**config.mk**
```make
export PLATFORM = ihp-sg13g2
export DESIGN_NAME = ssd_scan_driver
export DESIGN_NICKNAME = d
export VERILOG_FILES = /design/src/rtl/ssd_scan_driver.sv
export SDC_FILE = /design/constraint.sdc
export NUM_CORES = 1
export LEC_CHECK = 0
export ABC_AREA = 1
export BUFFER_PORTS_ARGS = -buffer_cell sg13g2_buf_1
export CAP_MARGIN = 20
export CORE_MARGIN = 17
export CORE_UTILIZATION = 45
export CTS_CLUSTER_SIZE = 6
export DETAILED_ROUTE_END_ITERATION = 12
export PLACE_DENSITY = 0.71
export SKIP_CTS_REPAIR_TIMING = 1
export SYNTH_ARGS = -nofsm -noshare
export SYNTH_HDL_FRONTEND = slang
export SYNTH_SLANG_ARGS = --single-unit
```
**constraint.sdc**
```tcl
create_clock -name clk -period 3.3 [get_ports clk]
set_input_delay 0.165 -clock clk [delete_from_list [all_inputs] [get_ports clk]]
set_output_delay 0.165 -clock clk [all_outputs]
set_load 0.01 [all_outputs]
```
**src/rtl/ssd_scan_driver.sv**
```systemverilog
// Multiplexed N-digit seven-segment driver for a common-anode panel.
// Hex or iterative double-dabble decimal display, blanking, PWM and overflow dashes.
module ssd_scan_driver #(
  parameter int DIGITS      = 4,
  parameter int WIDTH       = 16,
  parameter int SCAN_DIV    = 16384,
  parameter int BLANK_ZEROS = 1
) (
  input  logic              clk,
  input  logic              rst,
  input  logic [WIDTH-1:0]  value,
  input  logic              load,
  input  logic              dec_mode,
  input  logic [DIGITS-1:0] dp_in,
  input  logic [3:0]        brightness,
  output logic              busy,
  output logic [DIGITS-1:0] an,
  output logic [6:0]        seg,
  output logic              dp
);

  localparam int NB  = 4 * DIGITS;
  localparam int SUB = SCAN_DIV / 16;
  localparam int PW  = $clog2(SCAN_DIV);
  localparam int SW  = $clog2(SUB);
  localparam int IW  = $clog2(DIGITS);
  localparam int CW  = $clog2(WIDTH + 1);

  function automatic logic [63:0] pow10(input int n);
    logic [63:0] r;
    r = 64'd1;
    for (int i = 0; i < n; i++) r = r * 64'd10;
    return r;
  endfunction

  localparam logic [63:0] DEC_LIM = pow10(DIGITS);

  function automatic logic [6:0] glyph(input logic [3:0] n);
    logic [6:0] g;
    case (n)
      4'h0: g = 7'b1000000;
      4'h1: g = 7'b1111001;
      4'h2: g = 7'b0100100;
      4'h3: g = 7'b0110000;
      4'h4: g = 7'b0011001;
      4'h5: g = 7'b0010010;
      4'h6: g = 7'b0000010;
      4'h7: g = 7'b1111000;
      4'h8: g = 7'b0000000;
      4'h9: g = 7'b0010000;
      4'hA: g = 7'b0001000;
      4'hB: g = 7'b0000011;
      4'hC: g = 7'b1000110;
      4'hD: g = 7'b0100001;
      4'hE: g = 7'b0000110;
      default: g = 7'b0001110;
    endcase
    return g;
  endfunction

  logic [NB-1:0]     disp_q, disp_d;
  logic              ovf_q, ovf_d;
  logic              busy_q, busy_d;
  logic [CW-1:0]     cnt_q, cnt_d;
  logic [WIDTH-1:0]  bin_q, bin_d;
  logic [NB-1:0]     bcd_q, bcd_d;
  logic              povf_q, povf_d;
  logic [PW-1:0]     presc_q;
  logic [SW-1:0]     sub_q;
  logic [3:0]        slot_q;
  logic [IW-1:0]     idx_q;
  logic [DIGITS-1:0] an_q, an_d;
  logic [6:0]        seg_q, seg_d;
  logic              dp_q, dp_d;

  logic [63:0]       val_ext;
  logic              hex_ovf, dec_ovf;
  logic [NB-1:0]     adj, dd_bcd;

  assign val_ext = 64'(value);
  assign hex_ovf = (val_ext >> NB) != 64'd0;
  assign dec_ovf = val_ext >= DEC_LIM;

  // One double-dabble step: add 3 to digits >= 5, then shift in next bit
  always_comb begin
    adj = bcd_q;
    for (int k = 0; k < DIGITS; k++) begin
      if (adj[4*k +: 4] >= 4'd5) adj[4*k +: 4] = adj[4*k +: 4] + 4'd3;
    end
    dd_bcd = {adj[NB-2:0], bin_q[WIDTH-1]};
  end

  always_comb begin
    busy_d = busy_q;
    cnt_d  = cnt_q;
    bin_d  = bin_q;
    bcd_d  = bcd_q;
    povf_d = povf_q;
    disp_d = disp_q;
    ovf_d  = ovf_q;
    if (busy_q) begin
      bin_d = bin_q << 1;
      bcd_d = dd_bcd;
      cnt_d = cnt_q + CW'(1);
      if (cnt_q == CW'(WIDTH - 1)) begin
        busy_d = 1'b0;
        disp_d = dd_bcd;
        ovf_d  = povf_q;
      end
    end else if (load) begin
      if (dec_mode) begin
        busy_d = 1'b1;
        cnt_d  = '0;
        bin_d  = value;
        bcd_d  = '0;
        povf_d = dec_ovf;
      end else begin
        disp_d = val_ext[NB-1:0];
        ovf_d  = hex_ovf;
      end
    end
  end

  logic [DIGITS-1:0] blank;
  logic              nz;
  logic [3:0]        cur_nib;
  logic              cur_blank, cur_dp, on;

  // Digit k is blank when it and everything above it is zero
  always_comb begin
    nz    = 1'b0;
    blank = '0;
    for (int k = DIGITS - 1; k > 0; k--) begin
      nz       = nz | (disp_q[4*k +: 4] != 4'd0);
      blank[k] = (BLANK_ZEROS != 0) && !nz;
    end
  end

  always_comb begin
    cur_nib   = disp_q[3:0];
    cur_blank = 1'b0;
    cur_dp    = dp_in[0];
    for (int k = 1; k < DIGITS; k++) begin
      if (IW'(k) == idx_q) begin
        cur_nib   = disp_q[4*k +: 4];
        cur_blank = blank[k];
        cur_dp    = dp_in[k];
      end
    end
  end

  assign on = (presc_q != '0) && (slot_q < brightness);

  always_comb begin
    an_d  = '1;
    seg_d = 7'h7F;
    dp_d  = 1'b1;
    if (on) begin
      an_d = ~(DIGITS'(1) << idx_q);
      dp_d = ~cur_dp;
      if (ovf_q)          seg_d = 7'b0111111;
      else if (cur_blank) seg_d = 7'h7F;
      else                seg_d = glyph(cur_nib);
    end
  end

  always_ff @(posedge clk) begin
    if (rst) begin
      disp_q  <= '0;
      ovf_q   <= 1'b0;
      busy_q  <= 1'b0;
      cnt_q   <= '0;
      bin_q   <= '0;
      bcd_q   <= '0;
      povf_q  <= 1'b0;
      presc_q <= '0;
      sub_q   <= '0;
      slot_q  <= '0;
      idx_q   <= '0;
      an_q    <= '1;
      seg_q   <= 7'h7F;
      dp_q    <= 1'b1;
    end else begin
      disp_q <= disp_d;
      ovf_q  <= ovf_d;
      busy_q <= busy_d;
      cnt_q  <= cnt_d;
      bin_q  <= bin_d;
      bcd_q  <= bcd_d;
      povf_q <= povf_d;
      an_q   <= an_d;
      seg_q  <= seg_d;
      dp_q   <= dp_d;
      if (presc_q == PW'(SCAN_DIV - 1)) begin
        presc_q <= '0;
        idx_q   <= (idx_q == IW'(DIGITS - 1)) ? '0 : idx_q + IW'(1);
      end else begin
        presc_q <= presc_q + PW'(1);
      end
      if (sub_q == SW'(SUB - 1)) begin
        sub_q  <= '0;
        slot_q <= slot_q + 4'd1;
      end else begin
        sub_q <= sub_q + SW'(1);
      end
    end
  end

  assign busy = busy_q;
  assign an   = an_q;
  assign seg  = seg_q;
  assign dp   = dp_q;

endmodule

```
==> results.md, run 1 <==
- Flops & latches, synth: between 90 and 100
- Fillers: ~1100
- Number of max-cap violations: 0
- GRT Resource Usage Total: under 10%
- WP data required: approximately 3.5 ns
- Die Height: between 150 and 200 microns
- Pleak: 566 nW
- Critical path fanouts, max: 8
- Metal4 wire len: slightly below 400 microns
- Die Wd: approximately 170 microns
- Peak VDD IR: around 5.6 mV
- Initial Utilization: a little under half
- Slew headroom: a little under 90%
- Hold WS: about 0.086 ns
- Mapped cell area: between 8000 and 9000 sq um
- Die area: 30400 sq um
- Depth of the CTS H-tree: 4
- Critical Path Source Type: register
- Skew-Pair Late Insertion Delay: 0.30 ns
- Final hold vios: 0
- Seq/Total Area, Yosys: 54.1%
- Synth Instances: around 580
- Largest net degree at the start of global routing: 17
- ANT cells: 0
- Skew final: between 0.006 and 0.007 ns
- Most frequent cells in the layout: dfrbpq_1 (98), tiehi (98), nand2_1 (79)
- Input/output buffers: 40
- Drt initial violations: a little under 200
- Yosys warnings: 1
- Nets: roughly 770
- Final wirelength: between 10000 and 15000 microns
- Antenna violations before repair: 0
- Area growth, synth to finish: 20.6%
- R2R setup slack: 1.43 ns
- Vias in the first global route: about 4200
- Worst path arrival time: slightly above 2 ns
- Register clock-pin slew on the reported worst setup and hold paths: around 0.030 ns
- CTS tree: built
- Crit path to: disp_q[9]
- Core ar.: approximately 19000 sq um
- Tot Pwr: about 0.0029 W
- Fin crit period: 1.87 ns
- Num CTS Buffers: 17
- Largest area contributor in the netlist: dfrbpq_1
- Top-area cell type share of the netlist area: 54.1%
- Endpoints failing setup: 0
- Top sig layer: Metal4
- I/O Pins: a little over 40
- Vias per std cell: 5.51
- Buffer depth of the longest clock path: 2
- WL/cell: 19.8 microns
- Clock root cell: buf_8
- Dpl hpwl: roughly 12000 microns
- Wire length on Metal2: 7710 microns
- First-pass GRT wire length: 25100 microns
- # Taps: 0
- Clock sinks: 98
- DRC viols: 0
- Vias: about 4200
- Detail Route Antenna Nets: 0
- R2R cell count: 12
- Failing checks: fanout limit
- Status: complete, but fails checks
- Hold crit path type: in -> reg
- Max Clk Rate: approximately 0.53 GHz
- Fraction of layout cells with a size suffix above 1: between 3 and 4%
- DR pass1 iterations: 4
- Row cnt: 36
- Least-Margin Pin Slew: roughly 0.28 ns
- Metal3 routed WL: slightly below 7000 microns
- PD cells: 270 nW/um^2
- Crit end category: register
- Final Cycle Share: 56.7%
- Critical path class: reg -> reg
- Setup TNS: 0 ns
- Final Wtd Congestion: ~0.50
- Remaining global-route overflow: 0
- Max-fanout violation count: 1
- Fin. max-slew vios: 0
- Ranking of synthesized cells by area: dfrbpq_1 (54%), a21oi_1 (7.1%), nand2_1 (6.5%)
- Ys flop type: dfrbpq_1
- Reg-to-reg critical path startpoint: busy
- RSZ-0062 raised after global routing: no
- Syn avg cell area: 15.2 sq um
- Worst r2r dst: disp_q[9]
- Crit path launch: busy
- Synth unique cells: 28
-- cell type report --
| class | count | area (sq um) | area share [%] |
|---|---|---|---|
| Sequential cell | 98 | 4800 | 44.9 |
| Multi-Input combinational cell | 396 | 3520 | 32.9 |
| Clock buffer | 17 | 749 | 7.00 |
| Tie cell | 98 | 711 | 6.65 |
| Timing Repair Buffer | 69 | 501 | 4.68 |
| Inverter | 63 | 343 | 3.21 |
| Clock inverter | 14 | 76.2 | 0.712 |
-- power by group --
part	internal, W	switching (W)	total (W)
Sequential	0.00164	0.0000136	0.00166
Clock	0.000738	0.000358	0.00110
Combinational	0.0000446	0.0000943	0.000139
-- synthesized netlist by cell type (8+ instances only) --
cell       n
a22oi_1   23
nand3_1   20
nor3_1    23
nor2_1    72
dfrbpq_1  98
a21oi_1   69
buf_1     23
nand2_1   79
a221oi_1   8
nor2b_1   15
o21ai_1   32
nand2b_1  16
inv_1     63
-- state kept, by name, indices dropped and copies added (netlist names) --
name	cells
bcd_q	16
seg	7
disp_q	16
cnt_q	5
ovf_q	1
busy	1
presc_q	14
bin_q	16
an	4
idx_q	2
povf_q	1
sub_q	10
dp	1
slot_q	4
-- metrics by stage --
step / setup slack [ns] / std cells / cell area [sq um] / utilization [%]
after floorplan: 1.86 / 680 / 9570 / -
after global placement: 1.61 / 724 / 9870 / 51.9
after detailed placement: 1.46 / 724 / 9870 / 51.9
after CTS: 1.43 / 755 / 10700 / 56.3
after global routing: 1.23 / 755 / 10700 / 56.3
final: 1.43 / 755 / 10700 / 56.3
-- worst max-delay path: stages (launching register included) --
cell	delay, ns
dfrbpq_1	0.24
inv_1	0.15
nor2_1	0.14
and2_1	0.14
and2_1	0.12
nand2b_1	0.09
inv_1	0.08
nor2b_1	0.09
inv_1	0.14
buf_1	0.19
buf_1	0.19
o21ai_1	0.09
a21oi_1	0.08
-- per-layer routing --
| layer | GRT usage, % | vias to the layer above |
|---|---|---|
| Metal4 | 0.133 | 0 |
| Metal1 | - | 2252 |
| Metal3 | 11.5 | 96 |
| Metal2 | 17.2 | 1812 |
| Metal5 | 0 | - |
-- worst min-delay path by stage --
| stage | depth (start not counted) | slack, ns | end | from |
|---|---|---|---|---|
| final | 3 | 0.09 | povf_q | value[13] |
| after global routing | 3 | 0.09 | povf_q | value[13] |
| after CTS | 3 | 0.08 | povf_q | value[13] |
| after detailed placement | 1 | 0.27 | sub_q[0] | sub_q[0] |
| after global placement | 1 | 0.26 | sub_q[0] | sub_q[0] |
| after floorplan | 1 | 0.25 | sub_q[0] | sub_q[0] |
-- cells by family after synthesis --
family	after synthesis	synth area share [%]
buffers and inverters	88	6.12
other	1	0.0819
and+or+nand+nor	256	23.9
xor gates and xnor gates	8	1.31
AOI/OAI and AO/OA	132	14.5
DFF	98	54.1
Note: power is estimated with default switching activity, not from simulation.
==> run 2, diff against run 1 <==
PLACE_DENSITY = 0.74   (was 0.71)
clock period = 1.71 ns   (was 3.3 ns; I/O delays follow)
==> run 2 against run 1 <==
- the run still ends with fanout limit unresolved
- sequential power grew 92%
- power grew 93%
- clock-buffer cell count is the same
- register-to-register slack lost 1.3 ns
- routed wire length grew 1.6%
- sequential share of layout area shrank 0.49 points
- non-clock buffer count grew 12
- maximum frequency grew 15%
- cell count grew 1.6%
- sequential cell count is the same
- setup slack lost 1.3 ns
- clock skew shrank 0.0024 ns
- highest routed layer unchanged
==> results.md, run 2 (synthesis gave the netlist of run 1 again) <==
- Status: complete, but fails checks
- Failing checks: fanout limit
- Multi-input logic area: 3530 sq um (+0.36%)
- Die Height: 174 microns (unchanged)
- WL/cell: 19.8 microns (about the same)
- Combinational power share: 4.9% (about the same)
- Clock power share: 38.0% (about the same)
- Crit-path slowest cell: nand4_1
- Crit path launch: presc_q[0]
- Non-filler cells in the finished layout: 767 (+1.6%)
- Finished Cell Area: 10800 sq um (+1.1%)
- Final Cycle Share: 95.4% (+39 points)
- Drt initial violations: 240 (+22%)
- Die Wd: 174 microns (unchanged)
- Dpl hpwl: 11700 microns (-1.0%)
- Die area: 30400 sq um (unchanged)
- Buffer depth of the longest clock path: 2 (unchanged)
- Slew headroom: 89.7% (+0.67 points)
- Fillers: 1062 (+0.38%)
- Least-Margin Pin Slew: 0.259 ns (-0.0169 ns)
- Critical path class: reg -> reg
- Metal4 wire len: 379 microns (-2.1%)
- Fin. max-slew vios: 0 (unchanged)
- Initial Utilization: 46.6% (unchanged)
- Top sig layer: Metal4
- GRT Resource Usage Total: 6.93% (-0.090 points)
- Critical path depth in cells: 10 (-2)
- Hold WS: 0.0135 ns (-0.0728 ns)
- # Taps: 0 (unchanged)
- Metal3 routed WL: 6700 microns (-1.9%)
- Worst path arrival time: 1.81 ns (-0.23 ns)
- Min-delay src: value[13]
- Largest regs: bcd_q: 16 flops, bin_q: 16 flops, disp_q: 16 flops
- Final hold vios: 0 (unchanged)
- Peak VDD IR: 15.3 mV (+170%)
- Fraction of layout cells with a size suffix above 1: 4.17% (+0.60 points)
- DR pass1 iterations: 4 (unchanged)
- Sequential fraction of design power: 57.1% (-0.2 points)
- P_int: 0.00468 W (+93%)
- ANT cells: 0 (unchanged)
- Vias: 4257 (+2.3%)
- CP Cell Sequence: nand2_2 -> nor3_2 -> nand4_1 -> nor3_2 -> nand3_1 -> nor3_2 -> buf_1 -> nand3_1 -> nand2_1 -> nor2b_1
- Antenna violations before repair: 0 (unchanged)
- Pleak: 558 nW (-1.5%)
- Vias in the first global route: 4215 (-0.38%)
- Crit-path most repeated cell: nor3_2
- Row cnt: 36 (unchanged)
- Placed Instances: 730 (+0.83%)
- Critical Path Source Type: register
- Critical path fanouts, max: 5 (-3)
- Worst path buffer plus inverter count: 1 (-4)
- WP data required: 1.89 ns (-1.58 ns)
- Max-fanout violation count: 1 (unchanged)
- Final wirelength: 15200 microns (+1.6%)
- Wire length on Metal2: 8090 microns (+4.9%)
- R2R cell count: 10 (-2)
- Nets: 783 (+1.6%)
- Largest net degree at the start of global routing: 17 (unchanged)
- PD cells: 517 nW/um^2 (+91%)
- Num CTS Buffers: 17 (unchanged)
- First-pass GRT wire length: 25000 microns (-0.12%)
- Register clock-pin slew on the reported worst setup and hold paths: 0.03 ns (about the same)
- Endpoints failing setup: 0 (unchanged)
- Placed inst area: 9920 sq um (+0.48%)
- Clock sinks: 98 (unchanged)
- Skew final: 0.00366 ns (-0.00235 ns)
- Tot Pwr: 0.00559 W (+93%)
- Max Clk Rate: 0.613 GHz (+15%)
- Hold crit path type: in -> reg
- DRC viols: 0 (unchanged)
- Skew-Pair Late Insertion Delay: 0.30 ns (about the same)
- Psw: 0.000910 W (+95%)
- Hold depth: 3 (unchanged)
- Fin crit period: 1.63 ns (-0.240 ns)
- Depth of the CTS H-tree: 4 (unchanged)
- CTS tree: built
- Clock root cell: buf_8
- Remaining global-route overflow: 0 (unchanged)
- Sw frac: 16.3% (+0.15 points)
- Vias per std cell: 5.55 (+0.73%)
- Post-layout util: 56.9% (+0.62 points)
- Reg-to-reg critical path startpoint: presc_q[0]
- Input/output buffers: 40 (unchanged)
- Final Wtd Congestion: 0.518 (+3.4%)
- Slowest cell delay on critical path: 0.26 ns (+0.02 ns)
- Number of max-cap violations: 0 (unchanged)
- Core ar.: 19000 sq um (unchanged)
- Delay-heaviest family, CP: simple AND/OR/NAND/NOR gates
- Sequential Area: 4800 sq um (unchanged)
- Area growth, synth to finish: 22.0%
- Crit end category: register
- Detail Route Antenna Nets: 0 (unchanged)
- Most frequent cells in the layout: dfrbpq_1 (98), tiehi (98), nand2_1 (79), buf_1 (79), inv_1 (77)
- I/O Pins: 41 (unchanged)
## run 2: cell type report
cell class | instances | share of cell area, %
clock buffer | 17 | 6.93
clock inverter | 14 | 0.705
inverter | 63 | 3.17
multi-input combinational | 396 | 32.6
sequential | 98 | 44.4
tie | 98 | 6.58
timing repair buffer | 81 | 5.60
## run 2: stage by stage
step | setup TNS (ns) | setup WS, ns
after CTS | 0 | 0.0554
after detailed placement | 0 | 0.0813
after global placement | 0 | 0.181
after global routing | -0.238 | -0.0310
after floorplan | 0 | 0.272
final | 0 | 0.0783
## run 2: worst paths after layout
path	endpoint	slack, ns
min	povf_q	0.01
max	idx_q[0]	0.08
min reg2reg	sub_q[0]	0.27
max reg2reg	idx_q[0]	0.08
## run 2: power groups by stage
stage,Sequential (W),Combinational [W],Clock (W)
floorplan,0.00322,0.000179,0
global placement,0.00322,0.000263,0
detailed placement,0.00322,0.000269,0
CTS,0.00319,0.000270,0.00216
global route,0.00320,0.000316,0.00225
finish,0.00319,0.000274,0.00212
## run 2: worst register-to-register path, stage by stage (launching register included)
cell      delay (ns)
dfrbpq_1        0.20
nand2_2         0.07
nor3_2          0.15
nand4_1         0.26
nor3_2          0.21
nand3_1         0.17
nor3_2          0.15
buf_1           0.14
nand3_1         0.08
nand2_1         0.05
nor2b_1         0.04
## run 2: layer usage
layer   track usage (%)  up-vias
Metal5                0        -
Metal3             10.6      105
Metal4                0        0
Metal2             18.0     1873
Metal1                -     2279
==> run 3, diff against run 2 <==
CELL_PAD_IN_SITES_DETAIL_PLACEMENT = 0   (was default)
CELL_PAD_IN_SITES_GLOBAL_PLACEMENT = 1   (was default)
CORE_ASPECT_RATIO = 1.1   (was default)
CORE_UTILIZATION = 43   (was 45)
PLACE_DENSITY = 0.85   (was 0.74)
==> run 3 against run 2 <==
- the run still ends with fanout limit unresolved
- cell count fell by 0.52%
- critical path depth is the same
- die area grew 3.8%
- power shrank 0.22%
- hold slack worse by 0.0029 ns
- critical path type unchanged
- highest routed layer unchanged
==> results.md, run 3 (synthesis gave the netlist of run 1 again) <==
- Die area: 31600 sq um (+3.8%)
- Fin. max-slew vios: 0 (unchanged)
- Placed inst area: 9940 sq um (+0.20%)
- Remaining global-route overflow: 0 (unchanged)
- Register clock-pin slew on the reported worst setup and hold paths: 0.03 ns (about the same)
- Number of max-cap violations: 0 (unchanged)
- Delay-heaviest family, CP: simple AND/OR/NAND/NOR gates
- Final Cycle Share: 88.8% (-6.6 points)
- Vias in the first global route: 4189 (-0.62%)
- Non-filler cells in the finished layout: 763 (-0.52%)
- Antenna violations before repair: 0 (unchanged)
- GRT Resource Usage Total: 6.76% (-0.18 points)
- Finished Cell Area: 10800 sq um (-0.25%)
- Clock root cell: buf_8
- Die Height: 185 microns (+5.9%)
- DR pass1 iterations: 4 (unchanged)
- WL/cell: 19.5 microns (-1.4%)
- Initial Utilization: 44.1% (-2.5 points)
- Die Wd: 171 microns (-2.0%)
- Skew-Pair Late Insertion Delay: 0.30 ns (about the same)
- Skew final: 0.00770 ns (+0.00404 ns)
- Max Clk Rate: 0.659 GHz (+7.5%)
- DRC viols: 0 (unchanged)
- Pleak: 627 nW (+12%)
- Final Wtd Congestion: 0.513 (-0.97%)
- Worst path buffer plus inverter count: 1 (unchanged)
- Detail Route Antenna Nets: 0 (unchanged)
- Slew headroom: 88.7% (-1.0 points)
- Final wirelength: 14900 microns (-1.9%)
- Placed Instances: 731 (+0.14%)
- Multi-input logic area: 3530 sq um (+0.10%)
- Drt initial violations: 214 (-11%)
- Final hold vios: 0 (unchanged)
- # Taps: 0 (unchanged)
- Largest regs: bcd_q: 16 flops, bin_q: 16 flops, disp_q: 16 flops
- Fillers: 1156 (+8.9%)
- RSZ-0062 raised after global routing: no
- CTS tree: built
- Crit end category: register
- First-pass GRT wire length: 24900 microns (-0.52%)
- Critical path fanouts, max: 7 (+2)
- Worst path arrival time: 1.69 ns (-0.12 ns)
- WP data required: 1.88 ns (about the same)
- PD cells: 517 nW/um^2 (about the same)
- Sequential Area: 4800 sq um (unchanged)
- Vias per std cell: 5.41 (-2.5%)
- Nets: 779 (-0.51%)
- Area growth, synth to finish: 21.7%
- Largest net degree at the start of global routing: 17 (unchanged)
- Num CTS Buffers: 17 (unchanged)
- Slowest cell delay on critical path: 0.20 ns (-0.06 ns)
- Clock sinks: 98 (unchanged)
- Hold crit path type: in -> reg
- Core ar.: 20100 sq um (+5.7%)
- Least-Margin Pin Slew: 0.284 ns (+0.0255 ns)
- Fraction of layout cells with a size suffix above 1: 4.19% (+0.022 points)
- ANT cells: 0 (unchanged)
- Input/output buffers: 40 (unchanged)
- Critical Path Source Type: register
- Critical path class: reg -> reg
- Most frequent cells in the layout: dfrbpq_1 (98), tiehi (98), nand2_1 (78)
- Peak VDD IR: 9.03 mV (-41%)
- CP Cell Sequence: nand2_2 -> nor3_2 -> nand4_1 -> nor3_2 -> nand3_1 -> nor3_2 -> nand2_2 -> nand2_2 -> buf_1 -> nor2_1
- Status: complete, but fails checks
- Row cnt: 39 (+8.3%)
- I/O Pins: 41 (unchanged)
- Crit-path slowest cell: dfrbpq_1
- Failing checks: fanout limit
- Max-fanout violation count: 1 (unchanged)
- Depth of the CTS H-tree: 4 (unchanged)
- Endpoints failing setup: 0 (unchanged)
- Vias: 4130 (-3.0%)
- Buffer depth of the longest clock path: 2 (unchanged)
- Fin crit period: 1.52 ns (-0.114 ns)
- Setup TNS: 0 ns (unchanged)
- Dpl hpwl: 11800 microns (+0.46%)
-- run 3: cell count changes in the layout (fill, tap and decap cells not counted) --
cell,before,now
buf_1,79,76
buf_2,1,0
nand2_1,79,78
nand2_2,3,4
-- run 3: layer usage --
metal   routed length [microns]  GRT usage [%]  vias up
Metal4                      302         0.0143        0
Metal5                        0              0        -
Metal2                     8070           17.2     1794
Metal1                        -              -     2266
Metal3                     6520           10.5       70
-- run 3: worst paths after layout --
check             slack [ns]        from  depth (start not counted)          to
setup / recovery        0.19  presc_q[0]                         10  presc_q[3]
hold / removal          0.01   value[13]                          3      povf_q
setup reg to reg        0.19  presc_q[0]                         10  presc_q[3]
hold reg to reg         0.27  presc_q[0]                          1  presc_q[0]
-- run 3: tightest hold or removal path, stage by stage --
cell	delay, ns
buf_1	0.06
nand2_1	0.05
a221oi_1	0.06
-- run 3: layout make-up --
cell class              count  area share [%]
multi-input cells         396            32.7
clock inverters            14           0.706
flip-flops and latches     98            44.5
tie cells                  98            6.59
repair buffers             77            5.33
clock buffers              17            6.95
inverters                  63            3.18
-- run 3: stage by stage --
stage / hold slack (ns) / setup slack, ns / utilization (%) / total power, W
final: 0.0106 / 0.192 / 53.7 / 0.00558
after global routing: 0.00195 / 0.00410 / 53.7 / 0.00575
after CTS: -0.00708 / 0.124 / 53.6 / 0.00563
after detailed placement: 0.271 / 0.132 / 49.5 / 0.00349
after global placement: 0.255 / 0.191 / 49.5 / 0.00349
after floorplan: 0.202 / 0.272 / - / 0.00340
-- run 3: where the power goes --
| part | total, W | switching, W | internal (W) |
|---|---|---|---|
| combinational | 0.000274 | 0.000183 | 0.0000913 |
| sequential | 0.00319 | 0.0000260 | 0.00317 |
| clock | 0.00211 | 0.000688 | 0.00142 |
| total | 0.00558 | 0.000897 | 0.00468 |
